===== config.mk =====
export PLATFORM = ihp-sg13g2
export DESIGN_NAME = sc_regfile_muxx_flat
export DESIGN_NICKNAME = d
export VERILOG_FILES = /design/src/rtl/sc_regfile_muxx_if.sv /design/src/rtl/sc_regfile_muxx.sv /design/src/flat_wrapper.sv
export SDC_FILE = /design/constraint.sdc
export NUM_CORES = 2
export LEC_CHECK = 0
export CORE_UTILIZATION = 57
export DETAILED_ROUTE_END_ITERATION = 6
export DONT_BUFFER_PORTS = 1
export PLACE_DENSITY_LB_ADDON = 0.25
export SYNTH_ARGS = -nofsm -noshare
export SYNTH_HDL_FRONTEND = slang
export SYNTH_SLANG_ARGS = --single-unit

===== constraint.sdc =====
create_clock -name SC_REGFILE_CLOCK_50 -period 22.1 [get_ports SC_REGFILE_CLOCK_50]
set_input_delay 1.105 -clock SC_REGFILE_CLOCK_50 [delete_from_list [all_inputs] [get_ports SC_REGFILE_CLOCK_50]]
set_output_delay 1.105 -clock SC_REGFILE_CLOCK_50 [all_outputs]
set_load 0.005 [all_outputs]

===== src/rtl/sc_regfile_muxx_if.sv =====
// ---------------------------------------------------------------------------
// sc_regfile_muxx_if
// Bus bundle for the sc_regfile_muxx register file. It carries one write port
// (C) and two read ports (A, B). Each read port picks its register index from
// either an instruction-field (scratchpad) address or an MIR address.
//
// Modports:
//   master - the controller side. It drives the write/read requests and
//            observes the read data and status.
//   slave  - the register file side. It receives the requests and drives the
//            read data, Valid_Out and AddrError_Out.
//
// Signals:
//   SC_REGFILE_WriteEn_In / WriteAddr_InBus / WriteData_InBus  write port C
//   SC_REGFILE_ReadEn_In                                       read launch (A and B)
//   SC_REGFILE_{A,B}_Select_In                                 0 = scratchpad, 1 = MIR
//   SC_REGFILE_{A,B}_ScratchpadSelection_InBus                 instruction-field index
//   SC_REGFILE_{A,B}_MIRSelection_InBus                        MIR-field index
//   SC_REGFILE_{A,B}_data_OutBus                               registered read data
//   SC_REGFILE_Valid_Out                                       read data valid
//   SC_REGFILE_AddrError_Out                                   sticky bad-address flag
// ---------------------------------------------------------------------------
interface sc_regfile_muxx_if #(
  parameter int DATAWIDTH_BUS                  = 32,
  parameter int DATAWIDTH_SCRATCHPAD_SELECTION = 5,
  parameter int DATAWIDTH_MIR_SELECTION        = 6
);
  logic                                      SC_REGFILE_WriteEn_In;
  logic [DATAWIDTH_MIR_SELECTION-1:0]        SC_REGFILE_WriteAddr_InBus;
  logic [DATAWIDTH_BUS-1:0]                  SC_REGFILE_WriteData_InBus;
  logic                                      SC_REGFILE_ReadEn_In;
  logic                                      SC_REGFILE_A_Select_In;
  logic                                      SC_REGFILE_B_Select_In;
  logic [DATAWIDTH_SCRATCHPAD_SELECTION-1:0] SC_REGFILE_A_ScratchpadSelection_InBus;
  logic [DATAWIDTH_SCRATCHPAD_SELECTION-1:0] SC_REGFILE_B_ScratchpadSelection_InBus;
  logic [DATAWIDTH_MIR_SELECTION-1:0]        SC_REGFILE_A_MIRSelection_InBus;
  logic [DATAWIDTH_MIR_SELECTION-1:0]        SC_REGFILE_B_MIRSelection_InBus;
  logic [DATAWIDTH_BUS-1:0]                  SC_REGFILE_A_data_OutBus;
  logic [DATAWIDTH_BUS-1:0]                  SC_REGFILE_B_data_OutBus;
  logic                                      SC_REGFILE_Valid_Out;
  logic                                      SC_REGFILE_AddrError_Out;

  modport master (
    output SC_REGFILE_WriteEn_In, SC_REGFILE_WriteAddr_InBus, SC_REGFILE_WriteData_InBus,
    output SC_REGFILE_ReadEn_In,
    output SC_REGFILE_A_Select_In, SC_REGFILE_B_Select_In,
    output SC_REGFILE_A_ScratchpadSelection_InBus, SC_REGFILE_B_ScratchpadSelection_InBus,
    output SC_REGFILE_A_MIRSelection_InBus, SC_REGFILE_B_MIRSelection_InBus,
    input  SC_REGFILE_A_data_OutBus, SC_REGFILE_B_data_OutBus,
    input  SC_REGFILE_Valid_Out, SC_REGFILE_AddrError_Out
  );

  modport slave (
    input  SC_REGFILE_WriteEn_In, SC_REGFILE_WriteAddr_InBus, SC_REGFILE_WriteData_InBus,
    input  SC_REGFILE_ReadEn_In,
    input  SC_REGFILE_A_Select_In, SC_REGFILE_B_Select_In,
    input  SC_REGFILE_A_ScratchpadSelection_InBus, SC_REGFILE_B_ScratchpadSelection_InBus,
    input  SC_REGFILE_A_MIRSelection_InBus, SC_REGFILE_B_MIRSelection_InBus,
    output SC_REGFILE_A_data_OutBus, SC_REGFILE_B_data_OutBus,
    output SC_REGFILE_Valid_Out, SC_REGFILE_AddrError_Out
  );
endinterface


===== src/rtl/sc_regfile_muxx.sv =====
// ---------------------------------------------------------------------------
// sc_regfile_muxx
// A register file with NUM_REGS entries, one write port and two read ports.
// Register 0 is hard-wired to zero. Reads have a latency of one cycle, and
// the outputs hold their value while no read is requested. If a read and a
// write hit the same register on the same edge, the read returns the new
// write data (write-first). An out-of-range read index returns zero. Any
// out-of-range read or write index sets a sticky error flag, and only reset
// clears it.
//
// Ports:
//   SC_REGFILE_CLOCK_50      clock; all state changes on the rising edge
//   SC_REGFILE_RESET_InHigh  asynchronous active-high reset; clears all state
//   bus                      sc_regfile_muxx_if.slave (write port, read ports, status)
// ---------------------------------------------------------------------------
module sc_regfile_muxx #(
  parameter int DATAWIDTH_BUS                  = 32,
  parameter int NUM_REGS                       = 16,
  parameter int DATAWIDTH_SCRATCHPAD_SELECTION = 5,
  parameter int DATAWIDTH_MIR_SELECTION        = 6
) (
  input  logic                SC_REGFILE_CLOCK_50,
  input  logic                SC_REGFILE_RESET_InHigh,
  sc_regfile_muxx_if.slave    bus
);

  // Number of address bits needed to index the physical array. The range
  // check is done on the full-width index, so the dropped upper bits are
  // never needed to pick a register.
  localparam int IDX_W = (NUM_REGS > 2) ? $clog2(NUM_REGS) : 1;

  typedef logic [DATAWIDTH_MIR_SELECTION-1:0] idx_t;
  typedef logic [DATAWIDTH_BUS-1:0]           data_t;

  data_t r_regs [NUM_REGS];
  data_t r_a_data;
  data_t r_b_data;
  logic  r_valid;
  logic  r_addr_error;

  idx_t  w_a_idx;
  idx_t  w_b_idx;
  logic  w_a_oob;
  logic  w_b_oob;
  logic  w_wr_oob;
  logic  w_wr_legal;
  data_t w_a_stored;
  data_t w_b_stored;
  data_t w_a_next;
  data_t w_b_next;

  // The compare is done at 32 bits, so NUM_REGS == 2**DATAWIDTH_MIR_SELECTION
  // does not wrap to zero.
  function automatic logic in_range(input idx_t idx);
    return 32'(idx) < 32'(NUM_REGS);
  endfunction

  // Read-port value. Out-of-range indices and index 0 read as zero. A legal
  // write to the same index on this edge is forwarded.
  function automatic data_t read_port(input idx_t  idx,
                                      input data_t stored,
                                      input logic  wr_legal,
                                      input idx_t  wr_idx,
                                      input data_t wr_data);
    data_t v;
    v = '0;
    if (in_range(idx) && idx != '0) begin
      v = (wr_legal && wr_idx == idx) ? wr_data : stored;
    end
    return v;
  endfunction

  // A scratchpad index is zero-extended to the width of an MIR index.
  assign w_a_idx = bus.SC_REGFILE_A_Select_In ? bus.SC_REGFILE_A_MIRSelection_InBus
                 : idx_t'(bus.SC_REGFILE_A_ScratchpadSelection_InBus);
  assign w_b_idx = bus.SC_REGFILE_B_Select_In ? bus.SC_REGFILE_B_MIRSelection_InBus
                 : idx_t'(bus.SC_REGFILE_B_ScratchpadSelection_InBus);

  assign w_a_oob  = !in_range(w_a_idx);
  assign w_b_oob  = !in_range(w_b_idx);
  assign w_wr_oob = !in_range(bus.SC_REGFILE_WriteAddr_InBus);

  // A write to index 0 is a legal no-op. It is dropped here and is not
  // flagged as an error.
  assign w_wr_legal = bus.SC_REGFILE_WriteEn_In && !w_wr_oob
                    && (bus.SC_REGFILE_WriteAddr_InBus != '0);

  assign w_a_stored = r_regs[w_a_idx[IDX_W-1:0]];
  assign w_b_stored = r_regs[w_b_idx[IDX_W-1:0]];

  // NOTE: every output of a combinational block gets a value on every path.
  // Here the function's first statement is the default, so no latch can be
  // inferred.
  always_comb begin
    w_a_next = read_port(w_a_idx, w_a_stored, w_wr_legal,
                         bus.SC_REGFILE_WriteAddr_InBus, bus.SC_REGFILE_WriteData_InBus);
    w_b_next = read_port(w_b_idx, w_b_stored, w_wr_legal,
                         bus.SC_REGFILE_WriteAddr_InBus, bus.SC_REGFILE_WriteData_InBus);
  end

  // NOTE: sequential state uses non-blocking assignments only. All registers
  // then sample pre-edge values, and the order of the statements does not
  // matter.
  always_ff @(posedge SC_REGFILE_CLOCK_50 or posedge SC_REGFILE_RESET_InHigh) begin
    if (SC_REGFILE_RESET_InHigh) begin
      // NOTE: the whole array is reset on purpose. After reset, every
      // register must read as zero, so the array is built from flops, not
      // from an inferred RAM.
      for (int i = 0; i < NUM_REGS; i++) begin
        r_regs[i] <= '0;
      end
      r_a_data     <= '0;
      r_b_data     <= '0;
      r_valid      <= 1'b0;
      r_addr_error <= 1'b0;
    end else begin
      if (w_wr_legal) begin
        r_regs[bus.SC_REGFILE_WriteAddr_InBus[IDX_W-1:0]] <= bus.SC_REGFILE_WriteData_InBus;
      end

      r_valid <= bus.SC_REGFILE_ReadEn_In;
      if (bus.SC_REGFILE_ReadEn_In) begin
        r_a_data <= w_a_next;
        r_b_data <= w_b_next;
      end

      // Sticky: this path can set the flag but never clears it.
      if ((bus.SC_REGFILE_ReadEn_In && (w_a_oob || w_b_oob)) ||
          (bus.SC_REGFILE_WriteEn_In && w_wr_oob)) begin
        r_addr_error <= 1'b1;
      end
    end
  end

  assign bus.SC_REGFILE_A_data_OutBus = r_a_data;
  assign bus.SC_REGFILE_B_data_OutBus = r_b_data;
  assign bus.SC_REGFILE_Valid_Out     = r_valid;
  assign bus.SC_REGFILE_AddrError_Out = r_addr_error;

endmodule


===== src/flat_wrapper.sv =====
// flat-port wrapper written by rule: the top's interface ports become plain ports
module sc_regfile_muxx_flat 
#(
  parameter int DATAWIDTH_BUS                  = 32,
  parameter int NUM_REGS                       = 16,
  parameter int DATAWIDTH_SCRATCHPAD_SELECTION = 5,
  parameter int DATAWIDTH_MIR_SELECTION        = 6
)
  (SC_REGFILE_CLOCK_50, SC_REGFILE_RESET_InHigh, bus_SC_REGFILE_WriteEn_In, bus_SC_REGFILE_WriteAddr_InBus, bus_SC_REGFILE_WriteData_InBus, bus_SC_REGFILE_ReadEn_In, bus_SC_REGFILE_A_Select_In, bus_SC_REGFILE_B_Select_In, bus_SC_REGFILE_A_ScratchpadSelection_InBus, bus_SC_REGFILE_B_ScratchpadSelection_InBus, bus_SC_REGFILE_A_MIRSelection_InBus, bus_SC_REGFILE_B_MIRSelection_InBus, bus_SC_REGFILE_A_data_OutBus, bus_SC_REGFILE_B_data_OutBus, bus_SC_REGFILE_Valid_Out, bus_SC_REGFILE_AddrError_Out);
  sc_regfile_muxx_if #(.DATAWIDTH_BUS(DATAWIDTH_BUS), .DATAWIDTH_SCRATCHPAD_SELECTION(DATAWIDTH_SCRATCHPAD_SELECTION), .DATAWIDTH_MIR_SELECTION(DATAWIDTH_MIR_SELECTION)) bus_i ();
  input  logic SC_REGFILE_CLOCK_50;
  input  logic SC_REGFILE_RESET_InHigh;
  input wire logic [$bits(bus_i.SC_REGFILE_WriteEn_In)-1:0] bus_SC_REGFILE_WriteEn_In;
  input wire logic [$bits(bus_i.SC_REGFILE_WriteAddr_InBus)-1:0] bus_SC_REGFILE_WriteAddr_InBus;
  input wire logic [$bits(bus_i.SC_REGFILE_WriteData_InBus)-1:0] bus_SC_REGFILE_WriteData_InBus;
  input wire logic [$bits(bus_i.SC_REGFILE_ReadEn_In)-1:0] bus_SC_REGFILE_ReadEn_In;
  input wire logic [$bits(bus_i.SC_REGFILE_A_Select_In)-1:0] bus_SC_REGFILE_A_Select_In;
  input wire logic [$bits(bus_i.SC_REGFILE_B_Select_In)-1:0] bus_SC_REGFILE_B_Select_In;
  input wire logic [$bits(bus_i.SC_REGFILE_A_ScratchpadSelection_InBus)-1:0] bus_SC_REGFILE_A_ScratchpadSelection_InBus;
  input wire logic [$bits(bus_i.SC_REGFILE_B_ScratchpadSelection_InBus)-1:0] bus_SC_REGFILE_B_ScratchpadSelection_InBus;
  input wire logic [$bits(bus_i.SC_REGFILE_A_MIRSelection_InBus)-1:0] bus_SC_REGFILE_A_MIRSelection_InBus;
  input wire logic [$bits(bus_i.SC_REGFILE_B_MIRSelection_InBus)-1:0] bus_SC_REGFILE_B_MIRSelection_InBus;
  output wire logic [$bits(bus_i.SC_REGFILE_A_data_OutBus)-1:0] bus_SC_REGFILE_A_data_OutBus;
  output wire logic [$bits(bus_i.SC_REGFILE_B_data_OutBus)-1:0] bus_SC_REGFILE_B_data_OutBus;
  output wire logic [$bits(bus_i.SC_REGFILE_Valid_Out)-1:0] bus_SC_REGFILE_Valid_Out;
  output wire logic [$bits(bus_i.SC_REGFILE_AddrError_Out)-1:0] bus_SC_REGFILE_AddrError_Out;
  assign bus_i.SC_REGFILE_WriteEn_In = bus_SC_REGFILE_WriteEn_In;
  assign bus_i.SC_REGFILE_WriteAddr_InBus = bus_SC_REGFILE_WriteAddr_InBus;
  assign bus_i.SC_REGFILE_WriteData_InBus = bus_SC_REGFILE_WriteData_InBus;
  assign bus_i.SC_REGFILE_ReadEn_In = bus_SC_REGFILE_ReadEn_In;
  assign bus_i.SC_REGFILE_A_Select_In = bus_SC_REGFILE_A_Select_In;
  assign bus_i.SC_REGFILE_B_Select_In = bus_SC_REGFILE_B_Select_In;
  assign bus_i.SC_REGFILE_A_ScratchpadSelection_InBus = bus_SC_REGFILE_A_ScratchpadSelection_InBus;
  assign bus_i.SC_REGFILE_B_ScratchpadSelection_InBus = bus_SC_REGFILE_B_ScratchpadSelection_InBus;
  assign bus_i.SC_REGFILE_A_MIRSelection_InBus = bus_SC_REGFILE_A_MIRSelection_InBus;
  assign bus_i.SC_REGFILE_B_MIRSelection_InBus = bus_SC_REGFILE_B_MIRSelection_InBus;
  assign bus_SC_REGFILE_A_data_OutBus = bus_i.SC_REGFILE_A_data_OutBus;
  assign bus_SC_REGFILE_B_data_OutBus = bus_i.SC_REGFILE_B_data_OutBus;
  assign bus_SC_REGFILE_Valid_Out = bus_i.SC_REGFILE_Valid_Out;
  assign bus_SC_REGFILE_AddrError_Out = bus_i.SC_REGFILE_AddrError_Out;
  sc_regfile_muxx #(.DATAWIDTH_BUS(DATAWIDTH_BUS), .NUM_REGS(NUM_REGS), .DATAWIDTH_SCRATCHPAD_SELECTION(DATAWIDTH_SCRATCHPAD_SELECTION), .DATAWIDTH_MIR_SELECTION(DATAWIDTH_MIR_SELECTION)) u_core (.SC_REGFILE_CLOCK_50(SC_REGFILE_CLOCK_50), .SC_REGFILE_RESET_InHigh(SC_REGFILE_RESET_InHigh), .bus(bus_i));
endmodule

===== ihp-sg13g2_excerpts/config.mk =====
# Excerpt of ihp-sg13g2/config.mk
# The design's config.mk overrides what is set with ?=.
export DONT_USE_CELLS += \
sg13g2_lgcp_1 \
sg13g2_sighold \
sg13g2_slgcp_1 \
sg13g2_dfrbp_2
export IO_PLACER_V ?= Metal2
export IO_PLACER_H ?= Metal3
export MIN_ROUTING_LAYER    ?= Metal2
export MAX_ROUTING_LAYER    ?= Metal5

===== ihp-sg13g2_excerpts/tech.lef =====
# Excerpt of ihp-sg13g2/lef/sg13g2_tech.lef
LAYER Metal1
  TYPE ROUTING ;
  DIRECTION HORIZONTAL ;
  PITCH 0.42 ;
  WIDTH 0.16 ;
END Metal1
LAYER Metal2
  TYPE ROUTING ;
  DIRECTION VERTICAL ;
  PITCH 0.48 ;
  WIDTH 0.20 ;
END Metal2
LAYER Metal3
  TYPE ROUTING ;
  DIRECTION HORIZONTAL ;
  PITCH 0.42 ;
  WIDTH 0.20 ;
END Metal3
LAYER Metal4
  TYPE ROUTING ;
  DIRECTION VERTICAL ;
  PITCH 0.48 ;
  WIDTH 0.20 ;
END Metal4
LAYER Metal5
  TYPE ROUTING ;
  DIRECTION HORIZONTAL ;
  PITCH 0.42 ;
  WIDTH 0.20 ;
END Metal5
# Excerpt of ihp-sg13g2/lef/sg13g2_stdcell.lef
SITE CoreSite
  CLASS CORE ;
  SIZE 0.48 BY 3.78 ;
END CoreSite

===== ihp-sg13g2_excerpts/setRC.tcl =====
# Excerpt of ihp-sg13g2/setRC.tcl
# kohm/um and pF/um, for estimates until the routed wires are extracted.
set_layer_rc -layer Metal2 -resistance 2.53519E-03 -capacitance 1.69121E-04
set_layer_rc -layer Metal3 -resistance 1.54329E-03 -capacitance 1.82832E-04
set_layer_rc -layer Metal4 -resistance 6.31424E-04 -capacitance 1.66454E-04
set_layer_rc -layer Metal5 -resistance 6.84051E-04 -capacitance 8.57431E-05
set_wire_rc -signal -resistance 2.07259E-03 -capacitance 1.73072E-04
set_wire_rc -clock -resistance 2.48603E-03 -capacitance 1.44812E-04

===== ihp-sg13g2_excerpts/cells.lib =====
/* Excerpt of the cell library that the flow read, with its values unchanged. It holds, for a
   selection of cell families, the type with the most total area after synthesis. It also covers
   part of the worst setup path after synthesis. Delay tables are given for some arcs of that path.
   Where several tables fit an arc's edges, the slowest sets its delay; tables that set no delay on
   this path are left out. Other cells, attributes and tables are omitted. */
/* ihp-sg13g2/lib/sg13g2_stdcell_typ_1p20V_25C.lib */
library (sg13g2_stdcell_typ_1p20V_25C) {
  delay_model : table_lookup;
  capacitive_load_unit (1,pf);
  leakage_power_unit : "1pW";
  time_unit : "1ns";
  voltage_unit : "1V";
  input_threshold_pct_fall : 50;
  input_threshold_pct_rise : 50;
  nom_temperature : 25;
  nom_voltage : 1.2;
  output_threshold_pct_fall : 50;
  output_threshold_pct_rise : 50;
  slew_lower_threshold_pct_fall : 20;
  slew_lower_threshold_pct_rise : 20;
  slew_upper_threshold_pct_fall : 80;
  slew_upper_threshold_pct_rise : 80;
  operating_conditions (sg13g2_stdcell_typ_1p20V_25C) {
    process : 1;
    temperature : 25;
    voltage : 1.2;
  }
  lu_table_template (TIMING_DELAY_7x7ds1) {
    variable_1 : input_net_transition;
    variable_2 : total_output_net_capacitance;
  }
  cell (sg13g2_buf_8) {
    area : 23.5872;
    pin (X) {
      direction : "output";
      function : "A";
      timing () {
        related_pin : "A";
        timing_sense : positive_unate;
        timing_type : combinational;
        cell_fall (TIMING_DELAY_7x7ds1) {
          index_1 ("0.0186, 0.0966, 0.174, 0.3294, 0.6408, 1.263, 2.5074");
          index_2 ("0.001, 0.1872, 0.312, 0.5184, 0.864, 1.44, 2.4");
          values ( \
            "0.0630408, 0.128584, 0.164302, 0.222447, 0.319423, 0.480942, 0.749679", \
            "0.100198, 0.166951, 0.202729, 0.260967, 0.357986, 0.519298, 0.787991", \
            "0.124937, 0.193854, 0.229647, 0.287936, 0.384826, 0.546217, 0.814808", \
            "0.160674, 0.234479, 0.270332, 0.328381, 0.425315, 0.58644, 0.855168", \
            "0.209615, 0.292884, 0.329405, 0.386781, 0.483137, 0.643491, 0.912004", \
            "0.270826, 0.368124, 0.405768, 0.465241, 0.5607, 0.720198, 0.98756", \
            "0.347584, 0.465706, 0.509064, 0.569767, 0.666411, 0.82741, 1.09411" \
          );
        }
      }
    }
    pin (A) {
      direction : "input";
      capacitance : 0.00856578;
    }
  }
  cell (sg13g2_dfrbpq_1) {
    area : 48.9888;
    cell_leakage_power : 510.516;
    pin (Q) {
      direction : "output";
      function : "IQ";
    }
    pin (CLK) {
      direction : "input";
      capacitance : 0.00276968;
    }
    pin (D) {
      direction : "input";
      capacitance : 0.00141962;
    }
    pin (RESET_B) {
      direction : "input";
      capacitance : 0.00508666;
    }
    ff (IQ,IQN) {
      clear : "RESET_B'";
      clocked_on : "CLK";
      next_state : "D";
    }
  }
  cell (sg13g2_mux2_1) {
    area : 18.144;
    cell_leakage_power : 246.339;
    pin (X) {
      direction : "output";
      function : "(!S*A0)+(S*A1)";
      timing () {
        related_pin : "S";
        timing_sense : negative_unate;
        timing_type : combinational;
        when : "(A0 * !A1)";
        cell_rise (TIMING_DELAY_7x7ds1) {
          index_1 ("0.0186, 0.0966, 0.174, 0.3294, 0.6408, 1.263, 2.5074");
          index_2 ("0.001, 0.0234, 0.039, 0.0648, 0.108, 0.18, 0.3");
          values ( \
            "0.115562, 0.184804, 0.228487, 0.300162, 0.420002, 0.619189, 0.950864", \
            "0.148863, 0.218209, 0.261906, 0.333675, 0.453421, 0.652689, 0.984593", \
            "0.169573, 0.238893, 0.282511, 0.354227, 0.473924, 0.673092, 1.00505", \
            "0.198968, 0.268352, 0.312032, 0.383808, 0.503451, 0.702602, 1.03451", \
            "0.239616, 0.309238, 0.352924, 0.424786, 0.544443, 0.743686, 1.07545", \
            "0.291374, 0.361519, 0.405289, 0.477068, 0.596893, 0.796155, 1.12786", \
            "0.354329, 0.426147, 0.46997, 0.541779, 0.661602, 0.861093, 1.19323" \
          );
        }
      }
    }
    pin (A0) {
      direction : "input";
      capacitance : 0.00278055;
    }
    pin (A1) {
      direction : "input";
      capacitance : 0.00288461;
    }
    pin (S) {
      direction : "input";
      capacitance : 0.00505031;
    }
  }
  cell (sg13g2_nand3_1) {
    area : 9.072;
    cell_leakage_power : 87.1848;
    pin (Y) {
      direction : "output";
      function : "!(A*B*C)";
    }
    pin (A) {
      direction : "input";
      capacitance : 0.00287977;
    }
    pin (B) {
      direction : "input";
      capacitance : 0.00300949;
    }
    pin (C) {
      direction : "input";
      capacitance : 0.00297917;
    }
  }
  cell (sg13g2_o21ai_1) {
    area : 9.072;
    cell_leakage_power : 126.64;
    pin (Y) {
      direction : "output";
      function : "!((A1+A2)*B1)";
    }
    pin (A1) {
      direction : "input";
      capacitance : 0.00337155;
    }
    pin (A2) {
      direction : "input";
      capacitance : 0.0033406;
    }
    pin (B1) {
      direction : "input";
      capacitance : 0.00320963;
    }
  }
}

; ---- After elaboration in Yosys (flattened, before gate mapping)
; Cells that the tools add are included.
[totals]
regBits = 578
output_inout_bits = 66
elab_cells = 64
[op_classes]
order_cmp = 7
n_reduce_logical = 17
n_mux = 15
eq_ne = 2
bitwise = 3
[ops]
columns = op, n
row1 = 512-bit bitwise mux, 1
row2 = 32-bit two-way mux, 9
row3 = 32-bit binary-select mux with 4-bit select, 2
row4 = 32-bit demux with 4-bit select, 1
row5 = 6-bit by 5-bit less-than comparator with 1-bit output (second input constant), 3
row6 = 6-bit nonzero test, 3
row7 = 5-bit greater-or-equal comparator (second input constant), 3
row8 = 4-bit NOT with 5-bit output, 3
row9 = 6-bit equality test, 2
row10 = 6-bit two-way mux, 2
row11 = 1-bit logical AND, 9
row12 = 5-bit by 1-bit less-than comparator with 1-bit output (second input constant), 1
row13 = 1-bit zero test, 3
row14 = 1-bit logical OR, 2

; ---- Logic depth before layout (Yosys ltp)
[logic_depth]
ltp_word = 7
depth_mapped = 11
depth_no_buf = 6

; ---- Worst setup path after synthesis
; Ideal clock, no wire load.
[synth_path]
kind = input to register
startpoint = input port bus_SC_REGFILE_B_Select_In
endpoint = register u_core.r_b_data[30], in the netlist u_core.bus.SC_REGFILE_B_data_OutBus[30]
setup_slack_ns = 19.759
required_time_ns = 21.975
path_stages = 10
arrival_ns = 2.215
n_path_buf = 4
setup_time_ns = 0.125
path_cell_list = buf_8 mux2_1 buf_2 buf_4 buf_4 mux2_1 a221oi_1 nor2_1 nor4_1 o21ai_1
[synth_between]
elab_chain_cells = 7
[synth_lines]
columns = item, line
row1 = from (decl), flat_wrapper.sv:18  ; input wire logic [$bits(bus_i.SC_REGFILE_B_Select_In)-1:0] bus_SC_REGFILE_B_Select_In;
row2 = 6-bit two-way mux *, sc_regfile_muxx.sv:76  ; assign w_b_idx = bus.SC_REGFILE_B_Select_In ? bus.SC_REGFILE_B_MIRSelection_InBus
row3 = 4-bit NOT with 5-bit output (not written as such), sc_regfile_muxx.sv:89  ; assign w_b_stored = r_regs[w_b_idx[IDX_W-1:0]];
row4 = 32-bit binary-select mux with 4-bit select, sc_regfile_muxx.sv:89
row5 = 32-bit two-way mux (not written as such) (2 in series), sc_regfile_muxx.sv:89
row6 = 32-bit two-way mux, sc_regfile_muxx.sv:68  ; v = (wr_legal && wr_idx == idx) ? wr_data : stored;
row7 = 32-bit two-way mux *, sc_regfile_muxx.sv:67  ; if (in_range(idx) && idx != '0) begin
row8 = to (signal assigned), sc_regfile_muxx.sv:124  ; r_b_data <= w_b_next;
row9 = to (decl), sc_regfile_muxx.sv:37  ; data_t r_b_data;
; Mark *: on every way between the ends. The rest lies on a longest branch, timed or not. The select of a mux whose other input is x is not followed.
; A chain may end at the register's enable or synchronous reset.

; ---- Final worst setup path
[layout_path]
startpoint = input port bus_SC_REGFILE_A_Select_In
endpoint = register u_core.r_a_data[12], in the netlist u_core.bus.SC_REGFILE_A_data_OutBus[12]
[layout_between]
elab_chain_cells = 7
[layout_lines]
columns = item, line
row1 = from (decl), flat_wrapper.sv:17  ; input wire logic [$bits(bus_i.SC_REGFILE_A_Select_In)-1:0] bus_SC_REGFILE_A_Select_In;
row2 = 6-bit two-way mux *, sc_regfile_muxx.sv:74  ; assign w_a_idx = bus.SC_REGFILE_A_Select_In ? bus.SC_REGFILE_A_MIRSelection_InBus
row3 = 4-bit NOT with 5-bit output (not written as such), sc_regfile_muxx.sv:88  ; assign w_a_stored = r_regs[w_a_idx[IDX_W-1:0]];
row4 = 32-bit binary-select mux with 4-bit select, sc_regfile_muxx.sv:88
row5 = 32-bit two-way mux (not written as such) (2 in series), sc_regfile_muxx.sv:88
row6 = 32-bit two-way mux, sc_regfile_muxx.sv:68
row7 = 32-bit two-way mux *, sc_regfile_muxx.sv:67
row8 = to (signal assigned), sc_regfile_muxx.sv:123  ; r_a_data <= w_a_next;
row9 = to (decl), sc_regfile_muxx.sv:36  ; data_t r_a_data;
; Marked as above.

; ---- The excerpt's cells in the synthesized netlist
[synth_cells_by_type]
columns = cell_type, n, area_um2
row1 = dfrbpq_1, 546, 26747.9
row2 = mux2_1, 715, 12973.0
row3 = o21ai_1, 212, 1923.3
row4 = nand3_1, 183, 1660.2
row5 = buf_8, 10, 235.9
row6 = other types (28), 1018, 11554.0
row7 = total, 2684, 55094.2

; ---- Slew, load and delay along the worst setup path after synthesis
; Ideal clock, no wire load.
[synth_path_start]
kind = input to register
input_arrival_ns = 1.1050
[synth_arcs]
columns = cell_type, arc, edge_in_out, in_slew_ns, fanout, load_cap_pF, cell_delay_ns
row1 = buf_8, A -> X, fall -> fall, 0.0000, 10, 0.0428, 0.0688
row2 = mux2_1, S -> X, fall -> rise, 0.0309, 1, 0.0027, 0.1259
row3 = buf_2, A -> X, rise -> rise, 0.0314, 3, 0.0116, 0.0785
row4 = buf_4, A -> X, rise -> rise, 0.0361, 8, 0.0285, 0.1027
row5 = buf_4, A -> X, rise -> rise, 0.0458, 10, 0.0888, 0.1575
row6 = mux2_1, S -> X, rise -> fall, 0.1027, 1, 0.0029, 0.1794
row7 = a221oi_1, B1 -> Y, fall -> rise, 0.0355, 1, 0.0030, 0.1191
row8 = nor2_1, B -> Y, rise -> fall, 0.1090, 1, 0.0030, 0.0522
row9 = nor4_1, B -> Y, fall -> rise, 0.0342, 1, 0.0035, 0.1454
row10 = o21ai_1, A1 -> Y, rise -> fall, 0.1223, 1, 0.0014, 0.0808
[synth_path_end]
arrival_ns = 2.2154
required_time_ns = 21.9748
setup_slack_ns = 19.7594

==> summary.md <==
| Metric | Value |
|---|---|
| Cell type with the highest aggregate area in the netlist | `dfrbpq_1` |
| Max-fanout violation count | `1` |
| Pin slew with the least headroom to its limit | `921 ps` |
| Crit start category | `primary input` |
| DR DRC count | `0` |
| Well Taps | `0` |
| Clock Pin Slew Worst Setup and Hold Paths | `roughly 20 ps` |
| Fin nets | `approximately 2900` |
| Die X | `approximately 350 µm` |
| Critical path type | `primary input to register` |
| CP peak stage delay | `roughly 390 ps` |
| Synth Register Bits | `546` |
| Pre-Repair DR Iteration Count | `5` |
| Worst Hold Path Cells | `2` |
| Final Critical Period | `3650 ps` |
| Highest net fanout along the worst path | `35` |
| Final setup viols | `0` |
| Most common cell in the synthesized netlist | `mux2_1` |
| Ratio of final minimum period to clock period | `16.5%` |
| Final hold vios | `0` |
| GRT Total Usage | `14.7%` |
| Rows | `81` |
| CTS buffer count | `86` |
| Largest net degree at the start of global routing | `36` |
| Top cells by area, synth | `dfrbpq_1, mux2_1, mux4_1` |
| Max Buffers Root-to-Sink | `3` |
| Routed Antenna Nets | `0` |
| Synth Flop Type | `dfrbpq_1` |
| Sink Count | `546` |
| Setup Skew | `9.36 ps` |
| Fin. max-slew vios | `0` |
| CP Cell Sequence | `mux2_1 > buf_1 > buf_1 > buf_1 > buf_1 > buf_1 > buf_1 > buf_1 > mux2_1 > nand2_1 > a21oi_1 > nor4_1 > a22oi_1` |
| Layout cell share with drive strength beyond 1 | `~4.3%` |
| Crit. End Element | `register` |
| Postcts setup bufs | `0` |
| I/O pin cnt | `approximately 130` |
| Post-synthesis cell type count | `33` |
| Wire length on Metal3 | `roughly 67000 µm` |
| Fmax | `274 MHz` |
| Clock latency on the worst-skew pair | `around 340 ps` |
| Status | `complete, but fails checks` |
| Final setup TNS | `0 ps` |
| Worst hold path type | `register to register` |
| Post-cts resize count | `0` |
| Syn Std Cell Area | `55100 µm²` |
| CTS tree | `done` |
| Max Cap Violations | `0` |
| Worst reg2reg path depth | `5` |
| Metal4 wire length | `9190 µm` |
| Power per standard cell area | `between 40 and 50 nW/µm²` |
| N_diodes | `0` |
| Fill cells | `4387` |
| CP most frequent cell | `buf_1` |
| CP max stage cell | `buf_1` |
| Cells after Synth | `between 2000 and 3000` |
| Die Ht | `roughly 350 µm` |
| Final Wtd Congestion | `0.507` |
| First-pass GRT wire length | `between 200000 and 250000 µm` |
| Drt wl/cell | `49.4 µm` |
| Clock root buffer | `buf_16` |
| Critical Path RT | `22310 ps` |
| Area grow syn2layout | `7.22%` |
| Synth Area per Inst | `20.5 µm²` |
| Initial DRC count | `1809` |
| RSZ-0062 raised after global routing | `no` |
| Yosys top cell area share | `roughly 49%` |
| Worst slew margin | `a little over three fifths` |
| Port Buffers | `0` |
| Grt total ovfl | `0` |
| Vias in the first global route | `23100` |
| Hold-fix buffers at CTS | `0` |
| Worst endpoint data arrival time | `3850 ps` |
| Initial antenna violation count | `0` |
| Final HPWL DP | `100000 µm` |
| Die Area | `120000 µm²` |
| Violated checks | `max-fanout violations` |
| Maximum vdd drop | `1.02 mV` |
| Post-Route WL | `about 140000 µm` |
| H-tree Lvls | `4` |
| Total power | `2.82 mW` |
| Starting Density | `between 50% and 60%` |
| Vias after detailed routing | `23300` |
| Core ar. | `95100 µm²` |
| Lkg Pwr | `2690 nW` |
| Commonest cells post-synth | `mux2_1, dfrbpq_1, o21ai_1` |
| Via density per instance | `8.31` |
| Synthesis Warnings | `1` |
| Syn nets | `roughly 2800` |
| Routed length on Metal2 | `roughly 62000 µm` |
| Sequential area share after synthesis | `between 40 and 50%` |
## cells in the final DEF, fill, tap and decap left out, types with 4 or more instances in the layout
cell type  instances
or3_1              4
o21ai_1          212
inv_1             47
a22oi_1           98
nor4_2            18
nand2b_1          19
nand3_1          183
and2_1             7
or2_1              4
nand4_1           14
a221oi_1          36
dfrbpq_1         546
buf_16            98
buf_1            351
nand3b_1          13
nand2_1           99
mux2_1           715
xnor2_1            6
mux4_1            74
a21o_1             6
nor3_1            18
nor2b_1            9
nor4_1            46
nor2_1           136
a21oi_1           40
## worst paths after layout
| kind | startpoint | to | slack, ps |
|---|---|---|---|
| setup / recovery | bus_SC_REGFILE_A_Select_In | u_core.bus.SC_REGFILE_A_data_OutBus[12]$_DFFE_PP0P_ | 18450 |
| min in group asynchronous | SC_REGFILE_RESET_InHigh | u_core.r_regs[469]$_DFFE_PP0P_ | 1050 |
| hold reg to reg | u_core.bus.SC_REGFILE_B_data_OutBus[13]$_DFFE_PP0P_ | u_core.bus.SC_REGFILE_B_data_OutBus[13]$_DFFE_PP0P_ | 300 |
| setup reg to reg | u_core.r_regs[45]$_DFFE_PP0P_ | u_core.bus.SC_REGFILE_B_data_OutBus[13]$_DFFE_PP0P_ | 20680 |
| hold / removal | u_core.bus.SC_REGFILE_B_data_OutBus[13]$_DFFE_PP0P_ | u_core.bus.SC_REGFILE_B_data_OutBus[13]$_DFFE_PP0P_ | 300 |
| max in group asynchronous | SC_REGFILE_RESET_InHigh | u_core.bus.SC_REGFILE_B_data_OutBus[5]$_DFFE_PP0P_ | 18770 |
## cell families (layout without fill, tap and decap cells)
| logic type | count (synthesis) | after routing | share of synthesized area [%] |
|---|---|---|---|
| simple gates | 574 | 574 | 9.44 |
| mux | 791 | 791 | 28.7 |
| buf+inv | 375 | 497 | 5.95 |
| flops | 546 | 546 | 48.5 |
| compound gates | 392 | 392 | 7.17 |
| xor+xnor | 6 | 6 | 0.158 |
## power breakdown
group | total, mW | switching [mW] | internal [mW]
Clock | 0.962 | 0.316 | 0.643
Sequential | 1.57 | 0.0683 | 1.50
Combinational | 0.288 | 0.134 | 0.153
Total | 2.82 | 0.519 | 2.30
## cell type report
| type | instances | area [µm²] | share of cell area, % |
|---|---|---|---|
| Sequential cell | 546 | 26700 | 45.3 |
| Multi-Input combinational cell | 1763 | 25100 | 42.4 |
| Clock buffer | 98 | 4450 | 7.52 |
| Timing Repair Buffer | 351 | 2550 | 4.31 |
| Inverter | 48 | 263 | 0.445 |
## critical path: cells and delay by family
kind                   cells  cell delay (ps)
AO/OA/AOI/OAI              2              170
buffers and inverters      7             2030
multiplexers               2              360
AND/OR/NAND/NOR            2              180
## metrics by stage
step	util [%]	setup WS (ps)	area [µm²]	hold slack, ps	instances
after floorplan	-	11620	55100	275	2684
after global placement	57.5	18250	54600	298	2708
after detailed placement	57.5	18210	54600	301	2708
after CTS	62.1	18590	59100	310	2806
after global routing	62.1	18410	59100	314	2806
final	62.1	18450	59100	302	2806
## flip-flops by register name, indices dropped and copies added, names as in the netlist
register,flops
u_core.r_regs,480
u_core.bus.SC_REGFILE_B_data_OutBus,32
u_core.bus.SC_REGFILE_Valid_Out,1
u_core.bus.SC_REGFILE_A_data_OutBus,32
u_core.bus.SC_REGFILE_AddrError_Out,1
## routing by layer
layer	share of wire [%]	track usage [%]	vias up
Metal4	6.6	0.872	47
Metal3	48	25.5	1220
Metal5	0.32	0.0509	-
Metal1	-	-	10500
Metal2	45	33.1	11500
No activity file was read; power rests on OpenSTA's default activity.
